===== config.mk =====
export PLATFORM = ihp-sg13g2
export DESIGN_NAME = wavetable_reader
export DESIGN_NICKNAME = d
export VERILOG_FILES = /design/src/rtl/wt_pkg.sv /design/src/rtl/wavetable_reader_lerp16.sv /design/src/rtl/wavetable_reader.sv
export SDC_FILE = /design/constraint.sdc
export NUM_CORES = 1
export LEC_CHECK = 0
export ABC_CLOCK_PERIOD_IN_PS = 7200
export BUFFER_PORTS_ARGS = -buffer_cell sg13g2_buf_1
export CORE_ASPECT_RATIO = 0.7
export CORE_UTILIZATION = 30
export DETAILED_ROUTE_END_ITERATION = 16
export PLACE_DENSITY_LB_ADDON = 0.15
export SLEW_MARGIN = 20
export SYNTH_ARGS = -nofsm -noshare
export SYNTH_HDL_FRONTEND = slang
export SYNTH_SLANG_ARGS = --single-unit

===== constraint.sdc =====
create_clock -name i_clk -period 7.2 [get_ports i_clk]
set_input_delay 2.16 -clock i_clk [delete_from_list [all_inputs] [get_ports i_clk]]
set_output_delay 2.16 -clock i_clk [all_outputs]
set_load 0.02 [all_outputs]

===== src/rtl/wt_pkg.sv =====
// Shared constants, phase bit-slice positions and FSM state type for the wavetable reader.
package wt_pkg;
  localparam int PHASE_W = 32;
  localparam int ADDR_W  = 12;
  localparam int DATA_W  = 16;
  localparam int FRAC_W  = 8;
  localparam int MIX_W   = 8;
  localparam int OCT_W   = 8;

  // Address is the top ADDR_W phase bits; the fraction sits directly below it.
  localparam int ADDR_LSB = PHASE_W - ADDR_W;
  localparam int FRAC_LSB = ADDR_LSB - FRAC_W;

  typedef enum logic [2:0] {
    IDLE,
    ADDR,
    CAPT,
    LERP,
    MIX,
    DONE
  } wt_state_t;
endpackage


===== src/rtl/wavetable_reader_lerp16.sv =====
// Combinational signed linear interpolator: y = a + (((b - a) * w) >>> W), w unsigned.
module lerp16
  import wt_pkg::*;
#(
  parameter int W = FRAC_W
) (
  input  logic signed [DATA_W-1:0] i_a,
  input  logic signed [DATA_W-1:0] i_b,
  input  logic        [W-1:0]      i_w,
  output logic signed [DATA_W-1:0] o_y
);
  localparam int PW = DATA_W + W + 2;

  logic signed [DATA_W:0] w_diff;
  logic signed [W:0]      w_wt;
  logic signed [PW-1:0]   w_diff_x;
  logic signed [PW-1:0]   w_wt_x;
  logic signed [PW-1:0]   w_prod;
  logic signed [PW-1:0]   w_shift;
  logic        [PW-1:0]   w_sum;
  logic                   w_unused;

  assign w_diff   = {i_b[DATA_W-1], i_b} - {i_a[DATA_W-1], i_a};
  assign w_wt     = {1'b0, i_w};
  assign w_diff_x = PW'(w_diff);
  assign w_wt_x   = PW'(w_wt);
  assign w_prod   = w_diff_x * w_wt_x;
  assign w_shift  = w_prod >>> W;
  // The shifted term never exceeds |b - a|, so the sum always fits back in DATA_W.
  assign w_sum    = {{(PW - DATA_W){i_a[DATA_W-1]}}, i_a} + w_shift;
  assign o_y      = w_sum[DATA_W-1:0];
  assign w_unused = ^w_sum[PW-1:DATA_W];
endmodule


===== src/rtl/wavetable_reader.sv =====
// Phase-accumulating wavetable oscillator: one table read per tick, per-bank lerp, bank crossfade.
// Optional feature macro: WT_BANK_XFADE_EN enables bank 1 interpolation and the bankMix crossfade.
module wavetable_reader
  import wt_pkg::*;
(
  input  logic                     i_clk,
  input  logic                     i_rst,
  input  logic                     i_sampleTick,
  input  logic                     i_noteOn,
  input  logic        [PHASE_W-1:0] i_phaseInc,
  input  logic        [OCT_W-1:0]   i_octave,
  input  logic        [MIX_W-1:0]   i_bankMix,
  output logic                     o_readEn,
  output logic        [OCT_W-1:0]   o_octaveOut,
  output logic        [ADDR_W-1:0]  o_sampAddrA,
  input  logic signed [DATA_W-1:0]  i_interpIns [2],
  input  logic signed [DATA_W-1:0]  i_antiInterpIns [2],
  output logic signed [DATA_W-1:0]  o_sampleOut,
  output logic                     o_sampleValid,
  output logic                     o_busy,
  output logic                     o_overrun
);
  wt_state_t r_state;
  wt_state_t w_next;

  logic        [PHASE_W-1:0] r_phase;
  logic        [ADDR_W-1:0]  r_addr;
  logic        [FRAC_W-1:0]  r_frac;
  logic        [OCT_W-1:0]   r_octaveOut;
  logic                      r_note;
  logic                      r_overrun;
  logic signed [DATA_W-1:0]  r_a0;
  logic signed [DATA_W-1:0]  r_b0;
  logic signed [DATA_W-1:0]  r_y0;
  logic signed [DATA_W-1:0]  r_sampleOut;
  logic signed [DATA_W-1:0]  w_y0;
  logic signed [DATA_W-1:0]  w_mix;
  logic                      w_accept;
  logic                      w_readEn;
  logic                      w_valid;
  logic                      w_busy;

  assign w_accept = (r_state == IDLE) && i_sampleTick;

  always_ff @(posedge i_clk or posedge i_rst) begin
    if (i_rst) r_state <= IDLE;
    else       r_state <= w_next;
  end

  always_comb begin
    w_next = r_state;
    case (r_state)
      IDLE:    if (i_sampleTick) w_next = ADDR;
      ADDR:    w_next = CAPT;
      CAPT:    w_next = LERP;
      LERP:    w_next = MIX;
      MIX:     w_next = DONE;
      DONE:    w_next = IDLE;
      default: w_next = IDLE;
    endcase
  end

  always_comb begin
    w_readEn = 1'b0;
    w_valid  = 1'b0;
    w_busy   = 1'b1;
    case (r_state)
      IDLE:    w_busy   = 1'b0;
      ADDR:    w_readEn = 1'b1;
      DONE:    w_valid  = 1'b1;
      default: ;
    endcase
  end

  lerp16 #(.W(FRAC_W)) u_lerp_b0 (
    .i_a (r_a0),
    .i_b (r_b0),
    .i_w (r_frac),
    .o_y (w_y0)
  );

`ifdef WT_BANK_XFADE_EN
  logic        [MIX_W-1:0]  r_mix;
  logic signed [DATA_W-1:0] r_a1;
  logic signed [DATA_W-1:0] r_b1;
  logic signed [DATA_W-1:0] r_y1;
  logic signed [DATA_W-1:0] w_y1;

  lerp16 #(.W(FRAC_W)) u_lerp_b1 (
    .i_a (r_a1),
    .i_b (r_b1),
    .i_w (r_frac),
    .o_y (w_y1)
  );

  lerp16 #(.W(MIX_W)) u_lerp_mix (
    .i_a (r_y0),
    .i_b (r_y1),
    .i_w (r_mix),
    .o_y (w_mix)
  );

  always_ff @(posedge i_clk or posedge i_rst) begin
    if (i_rst) begin
      r_mix <= '0;
      r_a1  <= '0;
      r_b1  <= '0;
      r_y1  <= '0;
    end else begin
      if (w_accept)         r_mix <= i_bankMix;
      if (r_state == CAPT) begin
        r_a1 <= i_interpIns[1];
        r_b1 <= i_antiInterpIns[1];
      end
      if (r_state == LERP)  r_y1 <= w_y1;
    end
  end
`else
  logic w_unused;

  // Without crossfade the MIX stage is a plain register of bank 0.
  assign w_mix    = r_y0;
  assign w_unused = ^{i_bankMix, i_interpIns[1], i_antiInterpIns[1]};
`endif

  // Accept: latch lookup position from the pre-increment phase, then advance.
  always_ff @(posedge i_clk or posedge i_rst) begin
    if (i_rst) begin
      r_phase     <= '0;
      r_addr      <= '0;
      r_frac      <= '0;
      r_octaveOut <= '0;
      r_note      <= 1'b0;
      r_overrun   <= 1'b0;
      r_a0        <= '0;
      r_b0        <= '0;
      r_y0        <= '0;
      r_sampleOut <= '0;
    end else begin
      if (w_accept) begin
        r_addr      <= r_phase[PHASE_W-1:ADDR_LSB];
        r_frac      <= r_phase[ADDR_LSB-1:FRAC_LSB];
        r_octaveOut <= i_octave;
        r_note      <= i_noteOn;
        r_phase     <= i_noteOn ? (r_phase + i_phaseInc) : '0;
      end
      if ((r_state != IDLE) && i_sampleTick) r_overrun <= 1'b1;
      // Capture: table data lands one cycle after the address was presented.
      if (r_state == CAPT) begin
        r_a0 <= i_interpIns[0];
        r_b0 <= i_antiInterpIns[0];
      end
      // Lerp: per-bank interpolation registered.
      if (r_state == LERP) r_y0 <= w_y0;
      // Mix: crossfade result registered straight into the output holding register.
      if (r_state == MIX) r_sampleOut <= r_note ? w_mix : '0;
    end
  end

  assign o_readEn      = w_readEn;
  assign o_sampleValid = w_valid;
  assign o_busy        = w_busy;
  assign o_overrun     = r_overrun;
  assign o_octaveOut   = r_octaveOut;
  assign o_sampAddrA   = r_addr;
  assign o_sampleOut   = r_sampleOut;
endmodule


## After elaboration in Yosys (flattened, before gate mapping)

Cells that the tools add are included.
Widths: inputs -> output; s select.

- Register bits: 129
- Output and inout bits: 40
- Logic and storage cells: 32
- Bits of input ports: 116

- Eq/ne operators: 6
- $add $sub $neg: 3
- Multiply operators: 1
- Reduce and logical (&&, ||, !) cells: 4
- Multiplexer cells: 7

Operators with widths:

| operator | number |
|---|---|
| $add 32x32->32 | 1 |
| $mux 32 | 1 |
| $mul 17x9->24 | 1 |
| $sub 16x16->17 | 1 |
| $add 16x16->16 | 1 |
| $mux 16 | 1 |
| $pmux 3 s5 | 1 |
| $eq 3x2->1 const B | 2 |
| $eq 3x3->1 const B | 2 |
| $eq 3x1->1 const B | 1 |
| $logic_not 3->1 | 1 |
| $mux 1 | 3 |
| $mux 3 | 1 |
| $reduce_bool 3->1 | 1 |
| $logic_and 1x1->1 | 2 |
| $ne 2x2->1 const B | 1 |

## Depth between registers and ports, before layout

Gate-level depths: netlist (run 1).

- Depth in word-level cells: 3
- Mapped depth: 44
- Mapped depth without buffers: 28

## Cells and area by module

From an unflattened synthesis (run 1), not the netlist that was laid out.

- Cell total of the unflattened synthesis: 2370
- Area total of the unflattened synthesis: 29017.5 um^2

Modules (own cells, without submodules):

| module | instances | area an instance (um^2) | sequential area each (um^2) | cells each |
|---|---|---|---|---|
| lerp16 | 1 | 17089.9 | 0.0 | 1714 |
| wavetable_reader | 1 | 11927.6 | 6319.6 | 656 |

## Least setup slack after synthesis (run 1)

Ideal clock, no wire load.

- Path kind: input to register
- From: in i_phaseInc[2]
- To: reg r_phase[31]
- Setup slack: 1.724 ns
- Required time: 7.080 ns
- Path buffers: 4
- Stages on the path: 32
- Arrival: 5.357 ns
- Library setup time: 0.120 ns
- Path through: buf_1 > nor2_1 > nor3_1 > a221oi_1 > buf_1 > nor3_1 > nor4_1 > nor4_1 > a221oi_1 > or4_1 > a221oi_1 > nor3_1 > a21o_1 > and3_1 > o21ai_1 > nand2_1 > a221oi_1 > nor3_1 > nor2_1 > a21oi_1 > a21oi_1 > o21ai_1 > buf_1 > a22oi_1 > buf_1 > a21oi_1 > a21oi_1 > a21o_1 > o21ai_1 > xor2_1 > or4_1 > nand3_1

- Longest elaborated chain between the ends: 2

RTL lines:

| element | RTL line | text |
|---|---|---|
| start, declared | wavetable_reader.sv:10 | `input logic [PHASE_W-1:0] i_phaseInc,` |
| $add 32x32->32 | wavetable_reader.sv:145 | `r_phase <= i_noteOn ? (r_phase + i_phaseInc) : '0;` |
| $mux 32 | wavetable_reader.sv:145 |  |
| end signal, assigned | wavetable_reader.sv:145 |  |
| end, declared | wavetable_reader.sv:26 | `logic [PHASE_W-1:0] r_phase;` |

Every way passes these cells.
A chain may end at the register's enable or synchronous reset.

## Worst setup path after layout (run 1)

- From: reg r_a0[0]
- To: reg r_y0[14]

- Longest elaborated chain between the ends: 3

RTL lines:

| element | RTL line | text |
|---|---|---|
| start, declared | wavetable_reader.sv:32 | `logic signed [DATA_W-1:0] r_a0;` |
| start signal, assigned | wavetable_reader.sv:150 | `r_a0 <= i_interpIns[0];` |
| $sub 16x16->17 | wavetable_reader_lerp16.sv:23 | `assign w_diff = {i_b[DATA_W-1], i_b} - {i_a[DATA_W-1], i_a};` |
| $mul 17x9->24 | wavetable_reader_lerp16.sv:27 | `assign w_prod = w_diff_x * w_wt_x;` |
| $add 16x16->16 * | wavetable_reader_lerp16.sv:30 | `assign w_sum = {{(PW - DATA_W){i_a[DATA_W-1]}}, i_a} + w_shift;` |
| end signal, assigned | wavetable_reader.sv:154 | `if (r_state == LERP) r_y0 <= w_y0;` |
| end, declared | wavetable_reader.sv:34 | `logic signed [DATA_W-1:0] r_y0;` |

Every way passes the cells marked *; elsewhere a longest branch is shown, timed or not.

==> out/metrics.yaml, run 1 <==
floorplan:
  n_tap_cell: 0
  core_area_sq_um: 101000
  boundaryPins: 156
  die_area_sq_um: 127000
  die_width_microns: 419
  die_h_microns: 304
  start_util: 0.305
  rows: 70
synthesis:
  ys_warn_count: 1
  syn-cell-area_sq_um: 30900
  syn-mean-instance-area_sq_um: 11.9
  synth_cells: 2606
  yosysTopAreaCell: "dfrbpq_1"
  synth_area_leaders: "dfrbpq_1 (20%), o21ai_1 (8.0%), xnor2_1 (7.7%)"
  ys_types: 40
  synth_top_area_frac: 0.205
  yosysSeqAreaShare: 0.205
  synth_nets: 2722
  ys_seq_elements: 129
global_routing:
  grt_max_degree: 17
  grt_pass1_wl_microns: 119000
  grt_pass1_vias: 17400
  grt_use_total: 0.0784
  antenna_found_initial: 0
  grt_overflow: 0
clock_network:
  clk_pin_slew_ns: 0.02
  cts_buffers: 49
  cts.sinks: 129
  clock_path_buffers: 3
  htreeDepth: 5
  postCtsHoldBufs: 0
  cts_tree: "done"
  clk_latency_ns: 0.31
  clock-root-buffer: "buf_16"
layout:
  areaGrowthSynthToFinish_pct: 3.62
  nets: 2686
  antenna_cells: 0
  layout_common_cells: "o21ai_1 (272), nand2_1 (261), buf_1 (257), nor2_1 (201), xnor2_1 (164)"
  regArea_sq_um: 6320
  layout-drive-gt1-share: 0.0335
  final_common_cell: "o21ai_1"
  n_fill_cell: 6971
  fin_area_sq_um: 32000
  multi_input_area_sq_um: 21100
  final_util: 0.316
run:
  cap_violations: 0
sta:
  setup_viol_count_final: 0
  period_needed_ns: 6.47
  timing.fmax_ghz: 0.155
  finalMaxSlewViolations: 0
  slew_headroom: 0.754
  fanout_violations: 1
  rsz0062_at_grt: "no"
  fin_worst_skew_ns: 0.0184
  hold_viol: 0
  period_share: 0.898
  worstMarginPinSlew_ns: 0.616
  setup-tns-final_ns: 0
status:
  status: "finished with violations"
  violations: "fanout limit"
worst_setup_path:
  slowest_stage: "a221oi_1"
  crit_required_ns: 7.37
  slowest_delay_ns: 0.39
  cp_common_cell: "o21ai_1"
  crit_fanout: 8
  worstSetupEndpointType: "flip-flop"
  critPathLaunchType: "flip-flop"
  arrival_ns: 6.64
  reg2regPathDepth: 31
  setup.worst_path.class: "reg -> reg"
detailed_routing:
  drt-total-wl_microns: 77900
  post-route-drc-count: 0
  wl_metal3_microns: 40800
  drt-metal2-wl_microns: 35000
  vias: 17400
  first_iter_violations: 872
  drt-vias-per-instance: 6.76
  wl_metal4_microns: 1860
  wl_per_cell_microns: 30.3
  ant_nets: 0
  firstDrtPassIters: 5
worst_hold_path:
  hold_class: "reg -> reg"
  min_path_cells: 1
place:
  place_area_sq_um: 29800
  io_buffer_count: 115
  place_congestion: 0.479
  hpwl_microns: 64400
[stage by stage]
step	setup slack [ns]	instances	hold slack (ns)
after global placement	0.777	2518	0.269
after floorplan	1.72	2606	0.262
after detailed placement	0.677	2518	0.273
after CTS	0.670	2568	0.279
final	0.731	2569	0.276
after global routing	0.00751	2569	0.290
[path summary, 6_finish.rpt]
check                                             end                   from  slack [ns]
max                              r_y0[14]$_DFFE_PP0P_    r_a0[0]$_DFFE_PP0P_        0.73
min                             o_overrun$_DFFE_PP0P_  o_overrun$_DFFE_PP0P_        0.28
max reg2reg                      r_y0[14]$_DFFE_PP0P_    r_a0[0]$_DFFE_PP0P_        0.73
min reg2reg                     o_overrun$_DFFE_PP0P_  o_overrun$_DFFE_PP0P_        0.28
max in group asynchronous  o_octaveOut[3]$_DFFE_PP0P_                  i_rst        3.83
min in group asynchronous         r_a0[1]$_DFFE_PP0P_                  i_rst        2.26
[cell type report]
cell class	count	share of cell area
Clock buffer	49	0.0694
Clock inverter	1	0.000170
Inverter	95	0.0161
Multi-Input combinational cell	2037	0.658
Sequential cell	129	0.197
Timing Repair Buffer	258	0.0590
[registers in the layout (all words and copies together) (netlist names)]
signal	cells
r_frac	8
r_note	1
o_sampAddrA	12
o_octaveOut	8
r_y0	16
r_b0	16
r_phase	32
r_state	3
o_sampleOut	16
o_overrun	1
r_a0	16
[cell usage after synthesis (all sizes together)]
| master | number |
|---|---|
| o21ai | 272 |
| and4 | 23 |
| nand2 | 265 |
| or3 | 34 |
| nand2b | 52 |
| or2 | 39 |
| nor2 | 205 |
| dfrbpq | 129 |
| nand4 | 49 |
| inv | 95 |
| a22oi | 61 |
| mux2 | 60 |
| buf | 345 |
| xor2 | 59 |
| nor4 | 44 |
| a21o | 120 |
| nor2b | 38 |
| nand3b | 7 |
| a21oi | 169 |
| xnor2 | 164 |
| or4 | 12 |
| and2 | 62 |
| and3 | 27 |
| nor3 | 99 |
| a221oi | 62 |
| nand3 | 114 |
[worst max-delay path: cells and delay by family (launching register included)]
kind	cells	cell delay, ns
multiplexers	1	0.26
buffers and inverters	3	0.58
flip-flops	1	0.24
XOR/XNOR	4	0.90
AND/OR/NAND/NOR	11	2.27
AO/OA/AOI/OAI	12	2.08
[logic make-up (layout without fill, tap and decap cells)]
group           after synthesis  in the layout  share of synthesized area
simple gates               1070           1070                      0.310
buf+inv                     440            403                      0.114
mux                          60             60                     0.0353
flops                       129            129                      0.205
compound gates              684            684                      0.231
xor+xnor                    223            223                      0.105
[what timing repair did]
item	CTS	global route
gates resized for setup	0	0
setup buffers	0	1
hold endpoints to repair	0	0
setup endpoints to repair	0	2
[per-layer routing]
layer / GRT usage / share of wire / up-vias
Metal4: 0.000822 / 0.024 / 4
Metal5: 0.000717 / 0.0025 / -
Metal3: 0.150 / 0.52 / 364
Metal2: 0.162 / 0.45 / 8028
Metal1: - / - / 8958
Power of run 1 is left out: the tool's default activity adds up to more than one toggle a clock period on the data nets, which glitch-free logic cannot reach.
==> run 2: changes to the inputs <==
--- a/config.mk
+++ b/config.mk
@@ -8,6 +8,7 @@
 export ABC_CLOCK_PERIOD_IN_PS = 7200
 export BUFFER_PORTS_ARGS = -buffer_cell sg13g2_buf_1
 export CORE_ASPECT_RATIO = 0.7
+export CORE_MARGIN = 17
 export CORE_UTILIZATION = 30
 export DETAILED_ROUTE_END_ITERATION = 16
 export PLACE_DENSITY_LB_ADDON = 0.15
==> run 2 against run 1 <==
  * The flow still finishes with violations (fanout limit)
  * Maximum frequency up 1.9%
  * Critical path depth unchanged
  * Flip-flop and latch count unchanged
  * Register-to-register slack better by 0.12 ns
  * Final area about the same
  * Cell count about the same
  * Wire length up 1.3%
  * Via count about the same
  * Setup slack better by 0.12 ns
  * Sequential share of layout area about the same
  * Non-clock buffer count up 1
==> out/metrics.yaml, run 2 (synthesized netlist as in run 1, its figures left out) <==
sta:
  rsz0062_at_grt: "no"  # unchanged
  finalMaxSlewViolations: 0  # unchanged
  hold_viol: 0  # unchanged
  holdWs_ns: 0.276  # about the same
  period_needed_ns: 6.34  # was 6.47 ns
  worstMarginPinSlew_ns: 0.654  # was 0.616 ns
  setup-tns-final_ns: 0  # unchanged
  timing.fmax_ghz: 0.158  # was 0.155 GHz
  setup_viol_count_final: 0  # unchanged
  period_share: 0.881  # was 0.898
  fin_worst_skew_ns: 0.0407  # was 0.0184 ns
  slew_headroom: 0.739  # was 0.754
  fanout_violations: 1  # unchanged
global_routing:
  grt_overflow: 0  # unchanged
  grt_pass1_wl_microns: 120000  # was 119000 microns
  grt_pass1_vias: 17300  # was 17400
  grtUsagemetal3: 0.152  # was 0.150
  use_metal2: 0.166  # was 0.162
  grt_busiest_layer: "Metal2"  # unchanged
  grt_use_total: 0.0794  # was 0.0784
  antenna_found_initial: 0  # unchanged
  use_metal4: 0.0000659  # was 0.000822
  grt_max_degree: 17  # unchanged
worst_setup_path:
  crit_buf_inv: 4  # was 3
  slowest_delay_ns: 0.41  # was 0.39 ns
  critPathLaunchType: "flip-flop"  # unchanged
  worstSetupEndpointType: "flip-flop"  # unchanged
  crit_fanout: 8  # unchanged
  arrival_ns: 6.54  # was 6.64 ns
  crit_required_ns: 7.40  # was 7.37 ns
  cp_common_cell: "o21ai_1"  # unchanged
  setup.worst_path.class: "reg -> reg"  # unchanged
  critical_path.top_delay_family: "simple AND/OR/NAND/NOR gates"  # unchanged
  slowest_stage: "nand4_1"  # was a221oi_1
layout:
  final_util: 0.316  # about the same
  layout_common_cells: "o21ai_1 (272), nand2_1 (261), buf_1 (257), nor2_1 (201), xnor2_1 (164)"  # unchanged
  final_common_cell: "o21ai_1"  # unchanged
  largest_register_ff_count: 32  # unchanged
  n_fill_cell: 6973  # was 6971
  antenna_cells: 0  # unchanged
  nets: 2687  # was 2686
  layout-drive-gt1-share: 0.0339  # was 0.0335
  areaGrowthSynthToFinish_pct: 3.60  # was 3.62%
  top_register: "r_phase"  # unchanged
clock_network:
  clk_latency_ns: 0.33  # was 0.31 ns
  clock-root-buffer: "buf_16"  # unchanged
  htreeDepth: 5  # unchanged
  cts_buffers: 49  # unchanged
  clock_path_buffers: 3  # unchanged
  clk_pin_slew_ns: 0.02  # about the same
  cts-resized-gates: 0  # unchanged
  cts_tree: "done"  # unchanged
  cts.sinks: 129  # unchanged
floorplan:
  start_util: 0.305  # unchanged
  boundaryPins: 156  # unchanged
  rows: 70  # unchanged
  die_h_microns: 303  # was 304 microns
  n_tap_cell: 0  # unchanged
  die_area_sq_um: 126000  # was 127000 sq um
  die_width_microns: 418  # was 419 microns
  core_area_sq_um: 101000  # unchanged
place:
  io_buffer_count: 115  # unchanged
  hpwl_microns: 64900  # was 64400 microns
  place_congestion: 0.462  # was 0.479
status:
  status: "finished with violations"  # unchanged
  violations: "fanout limit"  # unchanged
run:
  cap_violations: 0  # unchanged
detailed_routing:
  vias: 17400  # about the same
  first_iter_violations: 896  # was 872
  wl_per_cell_microns: 30.7  # was 30.3 microns
  ant_nets: 0  # unchanged
  post-route-drc-count: 0  # unchanged
  firstDrtPassIters: 5  # unchanged
  drt-total-wl_microns: 78900  # was 77900 microns
  drt-vias-per-instance: 6.76  # about the same
worst_hold_path:
  hold_class: "reg -> reg"  # unchanged
[run 2: what timing repair did]
| action | in CTS | in global routing |
|---|---|---|
| endpoints found under the setup margin | 0 | 2 |
| hold buffers | 0 | 0 |
| setup buffers | 0 | 2 |
[run 2: layer usage]
layer / routed length [microns] / up-vias
Metal3: 41200 / 322
Metal5: 28 / -
Metal4: 1370 / 5
Metal1: - / 8965
Metal2: 36400 / 8074
[run 2: layout make-up]
type                            count  area [sq um]  share of cell area
Clock buffer                       49          2220              0.0694
Multi-Input combinational cell   2037         21100               0.658
Sequential cell                   129          6320               0.197
Clock inverter                      1          5.44            0.000170
Inverter                           95           517              0.0162
Timing Repair Buffer              259          1880              0.0588
[run 2: path summary, 6_finish.rpt]
| path | end | startpoint | depth (start not counted) | slack (ns) |
|---|---|---|---|---|
| worst max-delay path | r_y0[13]$_DFFE_PP0P_ | r_a0[0]$_DFFE_PP0P_ | 31 | 0.86 |
| worst min-delay path | o_overrun$_DFFE_PP0P_ | o_overrun$_DFFE_PP0P_ | 1 | 0.28 |
| worst max register to register | r_y0[13]$_DFFE_PP0P_ | r_a0[0]$_DFFE_PP0P_ | 31 | 0.86 |
| worst min register to register | o_overrun$_DFFE_PP0P_ | o_overrun$_DFFE_PP0P_ | 1 | 0.28 |
| max in group asynchronous | o_octaveOut[1]$_DFFE_PP0P_ | i_rst | 6 | 3.82 |
| min in group asynchronous | r_a0[1]$_DFFE_PP0P_ | i_rst | 2 | 2.24 |
[run 2: worst register-to-register path, delay by kind of cell (launching register included)]
family	cells	stage delay, ns
and+or+nand+nor	11	2.42
xor gates and xnor gates	3	0.61
DFF	1	0.28
muxes	1	0.20
AOI/OAI and AO/OA	12	2.15
buffers and inverters	4	0.58
[run 2: per-stage QoR]
step | cells | setup WS [ns] | area (sq um)
after detailed placement | 2518 | 0.637 | 29800
final | 2570 | 0.855 | 32000
after floorplan | 2606 | 1.72 | 30900
after global placement | 2518 | 0.764 | 29800
after global routing | 2570 | 0.360 | 32000
after CTS | 2568 | 0.624 | 32000
Power of run 2 is left out for the same reason.
==> run 3: changes to the inputs <==
--- a/config.mk
+++ b/config.mk
@@ -5,7 +5,7 @@
 export SDC_FILE = /design/constraint.sdc
 export NUM_CORES = 1
 export LEC_CHECK = 0
-export ABC_CLOCK_PERIOD_IN_PS = 7200
+export ABC_CLOCK_PERIOD_IN_PS = 5170
 export BUFFER_PORTS_ARGS = -buffer_cell sg13g2_buf_1
 export CORE_ASPECT_RATIO = 0.7
 export CORE_MARGIN = 17
==> constraint.sdc (replaced) <==
create_clock -name i_clk -period 5.17 [get_ports i_clk]
set_input_delay 1.551 -clock i_clk [delete_from_list [all_inputs] [get_ports i_clk]]
set_output_delay 1.551 -clock i_clk [all_outputs]
set_load 0.02 [all_outputs]
==> run 3 against run 2 <==
  * The run still ends with fanout limit unresolved
  * Clock skew shrank 0.033 ns
  * First-iteration DRC count grew 16%
  * Flip-flop and latch count is the same
  * Final area grew 12%
  * Register-to-register slack lost 0.68 ns
  * Hold slack gained 0.0022 ns
  * Maximum frequency grew 27%
  * Critical path type unchanged
==> out/metrics.yaml, run 3 (synthesized netlist as in run 1, its figures left out) <==
global_routing:
  grt_pass1_vias: 18700  # was 17300
  grt_use_total: 0.0823  # was 0.0794
  use_metal2: 0.169  # was 0.166
  use_metal4: 0.0000659  # unchanged
  grt_busiest_layer: "Metal2"  # unchanged
  grt_pass1_wl_microns: 125000  # was 120000 microns
  grt_max_degree: 17  # unchanged
  grtUsagemetal3: 0.160  # was 0.152
  grt_overflow: 0  # unchanged
  antenna_found_initial: 0  # unchanged
status:
  violations: "fanout limit"  # unchanged
  status: "finished with violations"  # unchanged
sta:
  finalMaxSlewViolations: 0  # unchanged
  setup_viol_count_final: 0  # unchanged
  rsz0062_at_grt: "yes"  # was no
  fanout_violations: 1  # unchanged
  hold_viol: 0  # unchanged
  period_share: 0.966  # was 0.881
  fin_worst_skew_ns: 0.00750  # was 0.0407 ns
  worstMarginPinSlew_ns: 0.585  # was 0.654 ns
  holdWs_ns: 0.278  # was 0.276 ns
  slew_headroom: 0.767  # was 0.739
  period_needed_ns: 5.00  # was 6.34 ns
  timing.fmax_ghz: 0.200  # was 0.158 GHz
worst_setup_path:
  rrSetupSlack_ns: 0.17  # was 0.86 ns
  cp_num_cells: 34  # was 31
  crit_fanout: 8  # unchanged
  critPathLaunchType: "flip-flop"  # unchanged
  reg2regPathDepth: 34  # was 31
  worstReg2RegEnd: "r_y0[14]$_DFFE_PP0P_"  # was r_y0[13]$_DFFE_PP0P_
  arrival_ns: 5.16  # was 6.54 ns
  crit_buf_inv: 6  # was 4
  r2r_start: "r_a0[1]$_DFFE_PP0P_"  # was r_a0[0]$_DFFE_PP0P_
  crit_required_ns: 5.34  # was 7.40 ns
  critical_path.top_delay_family: "compound AO/OA/AOI/OAI gates"  # was simple AND/OR/NAND/NOR gates
  cp_common_cell: "o21ai_1"  # unchanged
  critPathCapture: "r_y0[14]$_DFFE_PP0P_"  # was r_y0[13]$_DFFE_PP0P_
  crit_start: "r_a0[1]$_DFFE_PP0P_"  # was r_a0[0]$_DFFE_PP0P_
  worstSetupEndpointType: "flip-flop"  # unchanged
  slowest_stage: "a221oi_1"  # was nand4_1
  slowest_delay_ns: 0.33  # was 0.41 ns
  setup.worst_path.class: "reg -> reg"  # unchanged
layout:
  nets: 3103  # was 2687
  layout_common_cells: "buf_1 (566), o21ai_1 (272), nand2_1 (260), nor2_1 (195), xnor2_1 (164)"  # was o21ai_1 (272), nand2_1 (261), buf_1 (257), nor2_1 (201), xnor2_1 (164)
  final_util: 0.353  # was 0.316
  final_common_cell: "buf_1"  # was o21ai_1
  top_register: "r_phase"  # unchanged
  largest_register_ff_count: 32  # unchanged
  layout-drive-gt1-share: 0.0807  # was 0.0339
  areaGrowthSynthToFinish_pct: 15.6  # was 3.60%
  antenna_cells: 0  # unchanged
  finalNonFillerCells: 2986  # was 2570
detailed_routing:
  drt-vias-per-instance: 6.26  # was 6.76
  ant_nets: 0  # unchanged
  post-route-drc-count: 0  # unchanged
  vias: 18700  # was 17400
  drt-total-wl_microns: 82800  # was 78900 microns
  firstDrtPassIters: 5  # unchanged
  wl_per_cell_microns: 27.7  # was 30.7 microns
  first_iter_violations: 1042  # was 896
clock_network:
  clock_path_buffers: 3  # unchanged
  cts_buffers: 49  # unchanged
  clk_latency_ns: 0.30  # was 0.33 ns
  cts.sinks: 129  # unchanged
  cts_tree: "done"  # unchanged
  clock-root-buffer: "buf_16"  # unchanged
  htreeDepth: 5  # unchanged
  clk_pin_slew_ns: 0.02  # about the same
floorplan:
  n_tap_cell: 0  # unchanged
  boundaryPins: 156  # unchanged
  start_util: 0.305  # unchanged
  core_area_sq_um: 101000  # unchanged
  rows: 70  # unchanged
  die_h_microns: 303  # unchanged
  die_area_sq_um: 126000  # unchanged
  die_width_microns: 418  # unchanged
worst_hold_path:
  hold_class: "reg -> reg"  # unchanged
place:
  place_congestion: 0.474  # was 0.462
  io_buffer_count: 115  # unchanged
  dp.cells: 2863  # was 2518
  hpwl_microns: 68500  # was 64900 microns
run:
  cap_violations: 0  # unchanged
## run 3: final cells by class
| class | count | area [sq um] |
|---|---|---|
| Fill cell | 6801 | 65600 |
| Multi-Input combinational cell | 2037 | 21300 |
| Sequential cell | 129 | 6330 |
| Timing Repair Buffer | 675 | 5350 |
| Clock buffer | 49 | 2220 |
| Inverter | 95 | 517 |
| Clock inverter | 1 | 5.44 |
## run 3: stage by stage
step / cell area, sq um / TNS, ns / setup WS, ns
2_1_floorplan: 30900 / 0 / 0.303
3_3_place_gp: 32600 / 0 / 0.0224
3_5_place_dp: 32600 / -0.193 / -0.0761
4_1_cts: 34900 / 0 / 0.00741
5_1_grt: 35700 / -0.823 / -0.255
6_report: 35700 / 0 / 0.174
## run 3: per-layer routing
metal / wire length [microns] / part of all wire
Metal3: 43500 / 0.53
Metal4: 1500 / 0.018
Metal5: 18 / 0.00022
Metal2: 37800 / 0.46
## run 3: repair_timing
item,4_1_cts,5_1_grt
resized for setup,2,74
endpoints found under the setup margin,2,10
hold buffers,0,0
setup buffers,4,70
pin swaps,3,93
gates cloned,0,0
## run 3: how the worst min path moves through the flow
stage                                          start                    endpoint  slack [ns]  cells past startpoint
after detailed placement  o_sampAddrA[0]$_DFFE_PP0P_  o_sampAddrA[0]$_DFFE_PP0P_        0.28                      2
after global routing             r_y0[9]$_DFFE_PP0P_  o_sampleOut[9]$_DFFE_PP0P_        0.29                      2
after floorplan                  r_y0[4]$_DFFE_PP0P_         r_y0[4]$_DFFE_PP0P_        0.26                      2
after CTS                 o_sampAddrA[0]$_DFFE_PP0P_  o_sampAddrA[0]$_DFFE_PP0P_        0.28                      2
after global placement    o_sampAddrA[0]$_DFFE_PP0P_  o_sampAddrA[0]$_DFFE_PP0P_        0.27                      2
final                          o_overrun$_DFFE_PP0P_       o_overrun$_DFFE_PP0P_        0.28                      1
Power of run 3 is left out for the same reason.
